File: src/rtl/mem_access_stage.sv
// mem_access_stage: MEM-stage controller for big-endian data memory.
// Runs a req/ack transaction for loads/stores and stalls the pipeline meanwhile.
module mem_access_stage #(
    parameter int unsigned TIMEOUT = 15
) (
    input  logic        clk,
    input  logic        Reset,
    input  logic        EX_valid_in,
    input  logic [31:0] EX_ALU_in,
    input  logic [31:0] EX_DI_in,
    input  logic [4:0]  EX_RD_in,
    input  logic        EX_RF_LE_in,
    input  logic        EX_LOAD_in,
    input  logic        EX_STORE_in,
    input  logic [1:0]  EX_SIZE_in,
    input  logic        EX_SE_in,
    output logic        mem_req,
    output logic        mem_we,
    output logic [31:0] mem_addr,
    output logic [3:0]  mem_be,
    output logic [31:0] mem_wdata,
    input  logic        mem_ack,
    input  logic [31:0] mem_rdata,
    output logic [31:0] MEM_PD_out,
    output logic [4:0]  MEM_RD_out,
    output logic        MEM_RF_LE_out,
    output logic        stall,
    output logic        misalign,
    output logic        bus_err
);

    typedef enum logic [1:0] {
        IDLE = 2'd0,
        REQ  = 2'd1,
        DONE = 2'd2
    } state_t;

    localparam logic [7:0] TMO_LAST = 8'(TIMEOUT - 1);

    state_t      state_q;
    logic [7:0]  cnt_q;
    logic [31:0] ldata_q;
    logic        err_q;

    logic        is_load;
    logic        is_store;
    logic        memop;
    logic [1:0]  ofs;
    logic        is_byte;
    logic        is_half;
    logic        is_word;
    logic        aligned;
    logic [3:0]  be;
    logic [31:0] wdata;
    logic [31:0] lane;
    logic [7:0]  b8;
    logic [15:0] h16;

    // Load wins when both load and store are flagged.
    assign is_load  = EX_LOAD_in;
    assign is_store = EX_STORE_in & ~EX_LOAD_in;
    assign memop    = EX_valid_in & (EX_LOAD_in | EX_STORE_in);
    assign ofs      = EX_ALU_in[1:0];
    assign is_byte  = (EX_SIZE_in == 2'b00);
    assign is_half  = (EX_SIZE_in == 2'b01);
    assign is_word  = EX_SIZE_in[1];
    assign aligned  = is_byte
                    | (is_half & ~ofs[0])
                    | (is_word & (ofs == 2'b00));

    assign mem_addr  = {EX_ALU_in[31:2], 2'b00};
    assign mem_wdata = wdata;

    // Byte enables and lane-replicated store data.
    always_comb begin
        be    = 4'b1111;
        wdata = EX_DI_in;
        unique case (1'b1)
            is_byte: begin
                be    = 4'b1000 >> ofs;
                wdata = {4{EX_DI_in[7:0]}};
            end
            is_half: begin
                be    = ofs[1] ? 4'b0011 : 4'b1100;
                wdata = {2{EX_DI_in[15:0]}};
            end
            default: ;
        endcase
    end

    // Big-endian lane select plus sign/zero extension of read data.
    always_comb begin
        lane = mem_rdata;
        b8   = mem_rdata[31:24];
        h16  = mem_rdata[31:16];
        unique case (1'b1)
            is_byte: begin
                unique case (ofs)
                    2'd0: b8 = mem_rdata[31:24];
                    2'd1: b8 = mem_rdata[23:16];
                    2'd2: b8 = mem_rdata[15:8];
                    default: b8 = mem_rdata[7:0];
                endcase
                lane = {{24{EX_SE_in & b8[7]}}, b8};
            end
            is_half: begin
                h16  = ofs[1] ? mem_rdata[15:0] : mem_rdata[31:16];
                lane = {{16{EX_SE_in & h16[15]}}, h16};
            end
            default: ;
        endcase
    end

    // Transaction FSM: wait counter, captured load data, timeout flag.
    always_ff @(posedge clk or negedge Reset) begin
        if (!Reset) begin
            state_q <= IDLE;
            cnt_q   <= '0;
            ldata_q <= '0;
            err_q   <= 1'b0;
        end else begin
            unique case (state_q)
                IDLE: begin
                    if (memop && aligned) begin
                        state_q <= REQ;
                        cnt_q   <= '0;
                        err_q   <= 1'b0;
                    end
                end
                REQ: begin
                    if (mem_ack) begin
                        ldata_q <= lane;
                        cnt_q   <= '0;
                        state_q <= DONE;
                    end else if (cnt_q == TMO_LAST) begin
                        cnt_q   <= '0;
                        err_q   <= 1'b1;
                        state_q <= DONE;
                    end else begin
                        cnt_q <= cnt_q + 8'd1;
                    end
                end
                DONE: begin
                    state_q <= IDLE;
                    err_q   <= 1'b0;
                end
                default: state_q <= IDLE;
            endcase
        end
    end

    // Output decode; stall/misalign are suppressed while reset is held.
    always_comb begin
        mem_req       = 1'b0;
        mem_we        = 1'b0;
        mem_be        = 4'b0000;
        MEM_PD_out    = EX_ALU_in;
        MEM_RD_out    = EX_RD_in;
        MEM_RF_LE_out = 1'b0;
        stall         = 1'b0;
        misalign      = 1'b0;
        bus_err       = 1'b0;
        unique case (state_q)
            IDLE: begin
                if (!memop) begin
                    MEM_RF_LE_out = EX_RF_LE_in & EX_valid_in;
                end else if (aligned) begin
                    stall = Reset;
                end else begin
                    misalign = Reset;
                end
            end
            REQ: begin
                mem_req = 1'b1;
                mem_we  = is_store;
                mem_be  = be;
                stall   = 1'b1;
            end
            DONE: begin
                if (is_load) begin
                    MEM_PD_out = ldata_q;
                end
                MEM_RF_LE_out = EX_RF_LE_in & ~err_q;
                bus_err       = err_q;
            end
            default: ;
        endcase
    end

endmodule

File: config.mk
export PLATFORM = ihp-sg13g2
export DESIGN_NAME = mem_access_stage
export DESIGN_NICKNAME = d
export VERILOG_FILES = /design/src/rtl/mem_access_stage.sv
export SDC_FILE = /design/constraint.sdc
export NUM_CORES = 1
export LEC_CHECK = 0
export BUFFER_PORTS_ARGS = -buffer_cell sg13g2_buf_2
export CORE_MARGIN = 20
export CORE_UTILIZATION = 47
export CTS_CLUSTER_DIAMETER = 40
export DETAILED_ROUTE_END_ITERATION = 7
export PLACE_DENSITY = 0.82
export SLEW_MARGIN = 40
export SYNTH_ARGS = -nofsm -noshare
export SYNTH_HDL_FRONTEND = slang
export SYNTH_SLANG_ARGS = --single-unit
File: constraint.sdc
create_clock -name clk -period 1.8 [get_ports clk]
set_input_delay 0.09 -clock clk [delete_from_list [all_inputs] [get_ports clk]]
set_output_delay 0.09 -clock clk [all_outputs]
set_load 0.01 [all_outputs]
==> results.txt, run 1 <==
The wire length on Metal2 is 9420 um. The maximum number of pins on one net before global-route repair came out at 9. The number of sinks on the clock net is 43. The yosys synthesis warning count is 1. The first-iteration detailed-routing DRC count is 220.

The leakage power total is 342 nW. Leaving out fill and tap cells, the most frequent cell in the layout is sg13g2_buf_2. The worst setup path is launched from a register. The max-fanout violation count is 0. After detailed routing, the number of remaining DRC violations is 0. The remaining global-route overflow is 0. The area of the mapped netlist is 6310 um^2.

The power density over cell area came out at 409 nW/um^2. The number of max-cap violations came out at 0. The number of distinct library cells after synthesis came out at 38. The net count of the finished layout is 737. The path depth of the worst reg2reg path came out at 7.

The library cells used most frequently in the layout, excluding fill and tap cells, are sg13g2_buf_2, sg13g2_mux2_1, sg13g2_nand2_1. The setup slack at placement is 544 ps. Setup slack on the critical path of the routed design comes to 274 ps.

The number of flip-flops and latches in the synthesized netlist came out at 43. The number of antenna violations at the first check in global routing is 0. The number of max-slew violations in the final report is 0.

The half-perimeter wire length after detailed placement is 15900 um. The insertion delay of the later-clocked pin in the worst-skew pair is 240 ps. The via count normalized by instance count is 5.79.

The floorplan row count came out at 29. The worst path uses 84.8% of the clock period. The run finished with clean final reports. The headroom to the max-slew limit came out at 79.2%.

TritonCTS created 9 clock buffers. In the global route stage, overall resource usage came out at 9.94%. In this run the horizontal extent of the chip is 156 um. The y dimension of the die came out at 156 um. Setup repair after global routing left no endpoint under its margin. The final cell count without fillers came out at 629. The launch instance of the worst min-delay path is mem_rdata[19]. The maximum operating frequency is 0.655 GHz. Once the floorplan was initialized, standard cells occupied 49.9% of the core.

The via total after detailed routing came out at 3643. Across all register-to-register paths, the minimum setup slack is 490 ps. The final count of negative-setup-slack endpoints is 0. The number of inserted filler cells in the final layout is 697. The die area came out at 24300 um^2. The timing endpoint of the critical path is MEM_PD_out[0]. The number of buffers between clock root and the deepest sink came out at 2. The number of hold-repair buffers added at the cts stage is 0. The number of optimization iterations in the first detailed-route pass is 4. The worst endpoint required time is 1710 ps.

The clock slew at the register clock pins of the worst setup and hold paths came out at 40 ps. The core region is 12600 um^2. The worst hold margin came out at 63.6 ps. The synthesized area per cell is 14.3 um^2. The start of the worst register-to-register path is state_q[0]$_DFFE_PN0P_. Overall power consumption after layout is estimated at 3.24 mW. The detail route stage leaves a number of antenna-violating nets equal to 0. The transition at the pin with the smallest max-transition slack is 521 ps.

The cell sitting at the root of the clock tree is a sg13g2_buf_4. The tapcell count came out at 0. Routability-driven placement finished with a final weighted congestion of 0.636. The uppermost layer routed is Metal4. The critical path in this run is classified as register to primary output.

The maximum level of the CTS H-tree is 3. TritonCTS built the clock tree. The highest fanout seen on the critical path is 8. The count of input and output buffers is 209.

The shortest clock period the worst path allows after layout came out at 1530 ps. The total wire length after detailed routing came out at 18500 um. The synthesized netlist cell count is 442. The wire length of the first global-routing pass is 26600 um. The area added between synthesis and finish came out at 25.5%. Dividing the detail-routed wire length by the instance count gives 29.3 um. The number of diodes came out at 0. In this run the critical register-to-register path is captured at ldata_q[26]$_DFFE_PN0P_.

The count of endpoints failing hold in the final timing report came to 0. The count of instances resized after the clock tree is built came out at 0. Once the clock tree was built, the setup fixing pass inserted 0 buffers. The top flip-flop cell by instance count after synthesis is sg13g2_dfrbpq_1. The cell total after placement came out at 615. The worst setup path is captured at a primary output. Setup total negative slack on the finished layout was measured at 0 ps. The part of the Yosys area used for sequential elements came out at 33.4%. The routed design uses 429 um of Metal4 wire.

The share of final-layout standard cells stronger than drive strength 1 came out at 36.7%. Tracing the worst setup path back leads to its startpoint at state_q[0]$_DFFE_PN0P_. The worst endpoint data arrival time is 1440 ps. The type of the tightest min-delay check is input pin to register. The clock tree skew after final layout came out at 6.71 ps. The peak ir drop on the vdd network is 4.49 mV. The number of global-route vias before repair is 3729. Pin placement for this block handled 222 I/O pins. The length of routed Metal3 wiring came out at 8600 um. Along the worst hold path, the cell count comes to 3.
Yosys cell counts (4+ instances only):
| library cell | instances | area share (%) |
|---|---|---|
| sg13g2_a21o_1 | 14 | 2.8 |
| sg13g2_a21oi_1 | 24 | 3.5 |
| sg13g2_a221oi_1 | 10 | 2.3 |
| sg13g2_a22oi_1 | 18 | 3.1 |
| sg13g2_and2_1 | 11 | 1.6 |
| sg13g2_buf_1 | 60 | 6.9 |
| sg13g2_buf_2 | 11 | 1.6 |
| sg13g2_buf_4 | 4 | 0.92 |
| sg13g2_buf_8 | 4 | 1.5 |
| sg13g2_dfrbpq_1 | 43 | 33 |
| sg13g2_inv_1 | 21 | 1.8 |
| sg13g2_mux2_1 | 50 | 14 |
| sg13g2_nand2_1 | 45 | 5.2 |
| sg13g2_nand2b_1 | 11 | 1.6 |
| sg13g2_nand3_1 | 38 | 5.5 |
| sg13g2_nor2_1 | 8 | 0.92 |
| sg13g2_nor2b_1 | 10 | 1.4 |
| sg13g2_nor3_1 | 9 | 1.3 |
| sg13g2_o21ai_1 | 22 | 3.2 |
state kept, by name, indices dropped and copies added, names as in the netlist:
register,count
cnt_q,8
err_q,1
ldata_q,32
state_q,2
routing by layer:
| metal | global-route usage, % | up-vias |
|---|---|---|
| Metal5 | 0 | - |
| Metal4 | 0.305 | 0 |
| Metal3 | 15.7 | 84 |
| Metal2 | 24.9 | 1667 |
| Metal1 | - | 1892 |
report_power, final:
part,internal (mW),switching (mW)
clock network,0.192,0.232
logic,0.434,0.460
registers,1.79,0.137
total,2.41,0.828
worst min-delay path by stage:
stage / slack, ps / endpoint
2_1_floorplan: 190 / cnt_q[0]$_DFFE_PN0P_
3_3_place_gp: 180 / MEM_RD_out[0]
3_5_place_dp: 180 / MEM_RD_out[0]
4_1_cts: 60 / ldata_q[19]$_DFFE_PN0P_
5_1_grt: 50 / ldata_q[20]$_DFFE_PN0P_
6_report: 60 / ldata_q[19]$_DFFE_PN0P_
stage by stage:
| stage | instance area [um^2] | utilization, % |
|---|---|---|
| 2_1_floorplan | 6310 | - |
| 3_3_place_gp | 7760 | 61.4 |
| 3_5_place_dp | 7760 | 61.4 |
| 4_1_cts | 7910 | 62.7 |
| 5_1_grt | 7910 | 62.7 |
| 6_report | 7910 | 62.7 |
area by class of cell:
| cell class | instances | area, um^2 | share of cell area, % |
|---|---|---|---|
| clock buffer | 9 | 131 | 1.65 |
| clock inverter | 5 | 27.2 | 0.344 |
| inverter | 22 | 132 | 1.67 |
| multi-input combinational | 295 | 3280 | 41.4 |
| sequential | 43 | 2110 | 26.6 |
| tie | 2 | 14.5 | 0.183 |
| timing repair buffer | 253 | 2220 | 28.1 |
cells by family after synthesis:
kind of cell	after synthesis	share of synthesized area, %
simple gates	154	21.7
buf+inv	103	14.4
compound gates	88	14.8
mux	51	15.0
flops	43	33.4
xor+xnor	2	0.460
other cells	1	0.115
critical path: stages (launching register included):
cell and delay [ps]:
sg13g2_dfrbpq_1 180, sg13g2_inv_1 70, sg13g2_nand3_1 440, sg13g2_buf_2 250, sg13g2_mux2_1 170, sg13g2_buf_2 90
Note: power is estimated with default switching activity, not from simulation.
==> run 2, diff against run 1 <==
--- a/config.mk
+++ b/config.mk
@@ -7,10 +7,10 @@
 export LEC_CHECK = 0
 export BUFFER_PORTS_ARGS = -buffer_cell sg13g2_buf_2
 export CORE_MARGIN = 20
-export CORE_UTILIZATION = 47
+export CORE_UTILIZATION = 43
 export CTS_CLUSTER_DIAMETER = 40
 export DETAILED_ROUTE_END_ITERATION = 7
-export PLACE_DENSITY = 0.82
+export PLACE_DENSITY = 0.79
 export SLEW_MARGIN = 40
 export SYNTH_ARGS = -nofsm -noshare
 export SYNTH_HDL_FRONTEND = slang
==> constraint.sdc (replaced) <==
create_clock -name clk -period 1.25 [get_ports clk]
set_input_delay 0.0625 -clock clk [delete_from_list [all_inputs] [get_ports clk]]
set_output_delay 0.0625 -clock clk [all_outputs]
set_load 0.01 [all_outputs]
==> results.txt, run 2 (synthesis gave the netlist of run 1 again) <==
TritonCTS built the clock tree. The cell total after placement came to 621 (+0.98%). The total wire length after detailed routing is 18500 um (+0.24%). The flip-flop count of the largest register, all copies and words added came out at 32 (unchanged). The buffer count from post-CTS setup fixing is 0 (unchanged). The number of optimization iterations in the first detailed-route pass is 4 (unchanged). The via total after detailed routing is 3736 (+2.6%). The headroom to the max-slew limit came out at 85.9% (+6.6 points).

The cell area reported after detailed placement came out at 7810 um^2 (+0.68%). The worst setup path is captured at a primary output. The minimum setup slack among reg-to-reg paths came to 190 ps (-300 ps). The maximum level of the CTS H-tree came out at 3 (unchanged). The tapcell count is 0 (unchanged). The sum of internal, switching and leakage power came out at 4.67 mW (+44%). The peak ir drop on the vdd network came out at 7.75 mV (+73%). In the layout the commonest cells are sg13g2_buf_2, sg13g2_mux2_1, sg13g2_nand2_1. The Metal3 track utilization from global routing came out at 14.9% (-0.86 points). The worst endpoint required time came out at 1190 ps (-520 ps).

The leakage power total is 431 nW (+26%). Clock tree synthesis selected as its root buffer the cell sg13g2_buf_4. The count of input and output buffers is 209 (unchanged).

The number of antenna violations at the first check in global routing is 0 (unchanged). The worst setup margin is 75.9 ps (-198 ps). The insertion delay of the later-clocked pin in the worst-skew pair came to 230 ps (about the same). Traced cell by cell, the critical path runs through buf_2 -> nand3_1 -> buf_4 -> buf_2 -> mux2_1 -> buf_2. The critical path is of the register to primary output type. Setup repair after global routing could not meet its margin everywhere. The routed length per placed instance is 29.1 um (-0.70%). The worst endpoint data arrival time came out at 1110 ps (-330 ps). The max-fanout violation count was 0 (unchanged). The share of final-layout standard cells stronger than drive strength 1 is 37.2% (+0.44 points).

The type of element launching the critical path is a register. The cell type group with the largest total delay on the critical path is buffers and inverters. The setup slack at placement is 176 ps (-368 ps). The floorplan row count was 31 (+6.9%).

The clock tree skew after final layout came to 4.71 ps (-2.00 ps). More flip-flops sit in one register than any other, and that register is ldata_q. The summed area of non-filler cells in the final layout came out at 7990 um^2 (+1.0%). The via count normalized by instance count is 5.88 (+1.6%). The slowest stage of the critical path is the sg13g2_dfrbpq_1 cell. The half-perimeter wire length after detailed placement is 16000 um (+0.64%).

The peak-usage layer in the global routing report is Metal2. The number of sinks on the clock net is 43 (unchanged). The path class of the tightest hold or removal check is input pin to register. The library cell used most frequently in the layout, excluding fill and tap cells, is sg13g2_buf_2. The transition at the pin with the smallest max-transition slack is 355 ps (-166 ps). The horizontal die dimension is 161 um (+3.4%).

Compared with the post-synthesis result, the final layout area differs by 26.8%. The number of max-cap violations came out at 0 (unchanged). The maximum number of pins on one net before global-route repair was 9 (unchanged). The count of nets left with antenna violations after detail routing is 0 (unchanged). Counting stages on the worst path, the most repeated cell is sg13g2_buf_2.

The clock slew at the register clock pins of the worst setup and hold paths came to 50 ps (about the same). The number of max-slew violations in the final report came to 0 (unchanged). The number of buffers between clock root and the deepest sink is 2 (unchanged).

The Metal2 track demand over resource in global routing was 23.4% (-1.5 points). The largest registers in the layout are ldata_q x32, cnt_q x8, state_q x2. The number of global-route vias before repair is 3818 (+2.4%).

The number of buffers created by CTS is 9 (unchanged). The number of diodes came to 0 (unchanged). The final setup TNS is 0 ps (unchanged). Based on the critical path, the design can be clocked at up to 0.852 GHz. The number of hold-repair buffers added at the cts stage came out at 0 (unchanged). The initial core utilization is 44.7% (-5.3 points). The total routing resource utilization after global routing is 9.33% (-0.62 points). The wire length of the first global-routing pass is 27200 um (+2.0%).

The count of endpoints failing hold in the final timing report came out at 0 (unchanged). The final cycle utilization of the critical path is 93.9%. The number of primary I/O pins is 222 (unchanged). The final count of negative-setup-slack endpoints is 0 (unchanged). The final cell count without fillers is 635 (+0.95%). The flow ran to the end, and the final reports show no timing, DRC or antenna violations. The routability congestion estimate from global placement is 0.646 (+1.6%). After layout, the minimum clock period comes to 1170 ps.

The largest stage delay on the critical path came out at 190 ps (-250 ps). The y dimension of the die is 161 um (+3.4%). The highest fanout seen on the critical path was 6 (-2). The remaining global-route overflow is 0 (unchanged). The core area is 14100 um^2 (+12%).

The net count of the finished layout was 743 (+0.81%). The power density over cell area is 584 nW/um^2 (+43%). The remaining design rule violation count is 0 (unchanged). The global routing Metal4 resource utilization is 0.0526% (-0.25 points). The first-iteration detailed-routing DRC count came out at 269 (+22%). The die area came out at 26000 um^2 (+6.9%). The number of buffers and inverters on the critical path is 4 (+1).
[run 2: cell count changes in the layout (fill, tap and decap cells not counted), sizes merged]
cell | before | now
buf | 262 | 268
[run 2: repair_timing]
| action | in CTS | in global routing |
|---|---|---|
| pin swaps | 0 | 0 |
| gates cloned | 0 | 0 |
| gates resized for setup | 5 | 4 |
| endpoints found under the setup margin | 30 | 30 |
[run 2: final cells by class]
type	instances	area [um^2]
Clock inverter	5	27.2
Timing Repair Buffer	259	2300
Fill cell	815	6120
Sequential cell	43	2110
Clock buffer	9	131
Tie cell	2	14.5
Inverter	22	132
Multi-Input combinational cell	295	3280
[run 2: per-stage QoR]
step | hold WS (ps) | utilization (%)
5_1_grt | 37.1 | 56.6
4_1_cts | 26.7 | 56.5
6_report | 51.8 | 56.6
3_5_place_dp | 125 | 55.3
2_1_floorplan | 160 | -
3_3_place_gp | 125 | 55.3
[run 2: final timing paths]
path                                        start                 endpoint  cells past startpoint
setup reg to reg           state_q[1]$_DFFE_PN0P_  ldata_q[26]$_DFFE_PN0P_                      6
hold / removal                      mem_rdata[19]  ldata_q[19]$_DFFE_PN0P_                      3
hold reg to reg            ldata_q[5]$_DFFE_PN0P_   ldata_q[5]$_DFFE_PN0P_                      2
setup / recovery           state_q[1]$_DFFE_PN0P_           MEM_PD_out[19]                      6
min in group asynchronous                   Reset  ldata_q[19]$_DFFE_PN0P_                      1
max in group asynchronous                   Reset  ldata_q[15]$_DFFE_PN0P_                      3
[run 2: routing by layer]
metal	vias up	wire length [um]
Metal5	-	36
Metal4	5	782
Metal3	124	8380
Metal2	1701	9300
Metal1	1906	-
[run 2: power breakdown]
| part | internal [mW] | total (mW) | switching (mW) |
|---|---|---|---|
| clock | 0.277 | 0.597 | 0.320 |
| sequential | 2.57 | 2.76 | 0.191 |
| combinational | 0.640 | 1.31 | 0.668 |
| total | 3.49 | 4.67 | 1.18 |
[run 2: tightest hold or removal path, cell delays in order]
cell,delay [ps]
sg13g2_buf_2,70
sg13g2_nand3_1,40
sg13g2_nand3_1,70
==> run 3, diff against run 2 <==
--- a/config.mk
+++ b/config.mk
@@ -10,7 +10,8 @@
 export CORE_UTILIZATION = 43
 export CTS_CLUSTER_DIAMETER = 40
 export DETAILED_ROUTE_END_ITERATION = 7
-export PLACE_DENSITY = 0.79
+export PLACE_DENSITY_LB_ADDON = 0.25
+export SETUP_SLACK_MARGIN = 0.15
 export SLEW_MARGIN = 40
 export SYNTH_ARGS = -nofsm -noshare
 export SYNTH_HDL_FRONTEND = slang
==> results.txt, run 3 (synthesis gave the netlist of run 1 again) <==
The routability congestion estimate from global placement came out at 0.615 (-4.7%). The half-perimeter wire length after detailed placement is 15600 um (-2.4%). The number of sinks on the clock net came out at 43 (unchanged). The via total after detailed routing came out at 3711 (-0.67%).

Setup repair after global routing could not meet its margin everywhere. The insertion delay of the later-clocked pin in the worst-skew pair came to 230 ps (about the same). The clock tree skew after final layout is 3.02 ps (-1.69 ps). The headroom to the max-slew limit came out at 81.7% (-4.2 points). The number of buffers created by CTS came out at 9 (unchanged). The cell area reported after detailed placement came out at 7800 um^2 (-0.12%). The worst endpoint data arrival time is 1040 ps (-70 ps). The area added between synthesis and finish came out at 31.1%.

The number of optimization iterations in the first detailed-route pass is 4 (unchanged). The core area came to 14100 um^2 (unchanged). The sort of element at the end of the critical path is a primary output. The horizontal die dimension is 161 um (unchanged). The leakage power total is 417 nW (-3.4%). The die area came out at 26000 um^2 (unchanged). The count of input and output buffers is 209 (unchanged). The summed area of non-filler cells in the final layout is 8270 um^2 (+3.4%). The floorplan row count is 31 (unchanged).

The final cycle utilization of the critical path came out at 88.2% (-5.7 points). The number of hold-repair buffers added at the cts stage is 0 (unchanged). The number of primary I/O pins is 222 (unchanged).

The maximum operating frequency came out at 0.907 GHz (+6.4%). The maximum number of pins on one net before global-route repair came out at 9 (unchanged). The shortest clock period the worst path allows after layout was 1100 ps (-71.0 ps).

The final cell count without fillers came out at 646 (+1.7%). The setup path with the least slack is of type register to primary output. The peak ir drop on the vdd network came out at 7.58 mV (-2.2%).

Ranked by flip-flop count, first place goes to ldata_q. The first-iteration detailed-routing DRC count was 194 (-28%). The highest fanout seen on the critical path came out at 8 (+2). The library cells used most frequently in the layout, excluding fill and tap cells, are sg13g2_buf_2, sg13g2_mux2_1, sg13g2_nand2_1. The via count normalized by instance count came out at 5.74 (-2.4%). The tapcell count is 0 (unchanged). The initial core utilization is 44.7% (unchanged).

The cell total after placement came out at 621 (unchanged). The remaining design rule violation count is 0 (unchanged). The final count of negative-setup-slack endpoints came to 0 (unchanged).

The tightest min-delay check is of the input pin to register type. The routed length per placed instance is 28.6 um (-2.0%). The count of endpoints failing hold in the final timing report came to 0 (unchanged). The max-fanout violation count is 0 (unchanged). The sum of internal, switching and leakage power was 4.74 mW (+1.5%). The number of max-cap violations was 0 (unchanged).

The flip-flop count of the largest register, all copies and words added is 32 (unchanged). The total wire length after detailed routing is 18500 um (-0.25%). The most frequent standard cell in the layout excluding fill and tap cells is sg13g2_buf_2. The worst setup path is launched from a register.

The clock slew at the register clock pins of the worst setup and hold paths came to 50 ps (about the same). The run finished with clean final reports. The wire length of the first global-routing pass is 27200 um (unchanged).

The transition at the pin with the smallest max-transition slack came to 459 ps (+105 ps). The number of max-slew violations in the final report is 0 (unchanged). The final setup TNS is 0 ps (unchanged). The number of global-route vias before repair is 3818 (unchanged). The net count of the finished layout came to 754 (+1.5%). The total routing resource utilization after global routing is 9.31% (-0.019 points).

The maximum level of the CTS H-tree came out at 3 (unchanged). The power density over cell area came out at 573 nW/um^2 (-1.9%). The post-route core utilization is 58.6% (+1.9 points). The number of buffers between clock root and the deepest sink is 2 (unchanged). The share of final-layout standard cells stronger than drive strength 1 came out at 39.3% (+2.2 points). The number of antenna violations at the first check in global routing came out at 0 (unchanged). The remaining global-route overflow came out at 0 (unchanged). The y dimension of the die is 161 um (unchanged). In the final layout, the registers with the most flip-flops are ldata_q x32, cnt_q x8, state_q x2. The number of diodes came out at 0 (unchanged). The worst endpoint required time is 1190 ps (about the same).

TritonCTS built the clock tree. The tree is rooted in a sg13g2_buf_4. The count of nets left with antenna violations after detail routing is 0 (unchanged).
==> run 3: cell types whose count changed in the layout (fill, tap and decap cells not counted), moves of 2 or more <==
cell and delta:
sg13g2_buf_2 +5, sg13g2_buf_16 +3, sg13g2_dfrbpq_1 -3, sg13g2_dfrbpq_2 +3, sg13g2_buf_8 +2, sg13g2_nor4_1 -2
sg13g2_nor4_2 +2
==> run 3: per-stage QoR <==
stage | setup slack, ps | hold slack, ps
6_report | 147 | 34.9
5_1_grt | 63.7 | 19.8
4_1_cts | 126 | 23.5
3_5_place_dp | 98.2 | 125
3_3_place_gp | 123 | 125
2_1_floorplan | 198 | 160
==> run 3: final timing paths <==
kind	slack, ps	startpoint	depth (start not counted)	end
worst max-delay path	150	state_q[0]$_DFFE_PN0P_	6	MEM_PD_out[28]
worst min-delay path	30	mem_rdata[20]	3	ldata_q[20]$_DFFE_PN0P_
worst max register to register	170	cnt_q[0]$_DFFE_PN0P_	5	cnt_q[1]$_DFFE_PN0P_
worst min register to register	290	ldata_q[2]$_DFFE_PN0P_	2	ldata_q[2]$_DFFE_PN0P_
max in group asynchronous	740	Reset	3	ldata_q[29]$_DFFE_PN0P_
min in group asynchronous	60	Reset	1	cnt_q[2]$_DFFE_PN0P_
==> run 3: worst max-delay path: stages (launching register included) <==
cell,delay (ps)
sg13g2_dfrbpq_2,200
sg13g2_inv_4,30
sg13g2_nand3_1,120
sg13g2_buf_8,140
sg13g2_buf_16,90
sg13g2_mux2_1,140
sg13g2_buf_2,90
==> run 3: cell type report <==
cell class                 instances  area, um^2
clock buffer                       9         131
clock inverter                     5        27.2
fill                             813        5850
inverter                          22         138
multi-input combinational        295        3310
sequential                        43        2110
tie                                2        14.5
timing repair buffer             270        2540
==> run 3: where the power goes <==
group          internal, mW  switching [mW]  total [mW]
clock                 0.276           0.321       0.598
sequential             2.58           0.187        2.76
combinational         0.701           0.675        1.38
total                  3.55            1.18        4.74
==> run 3: routing by layer <==
layer | global-route usage [%] | vias up | routed length (um)
Metal4 | 0.0351 | 3 | 649
Metal2 | 23.2 | 1690 | 9420
Metal1 | - | 1928 | -
Metal5 | 0 | - | 16
Metal3 | 14.9 | 90 | 8370
==> run 3: what timing repair did <==
action                     CTS  global route
pin swaps                    1             2
gates resized for setup     25            14
setup endpoints to repair   49            64
setup buffers                4             7
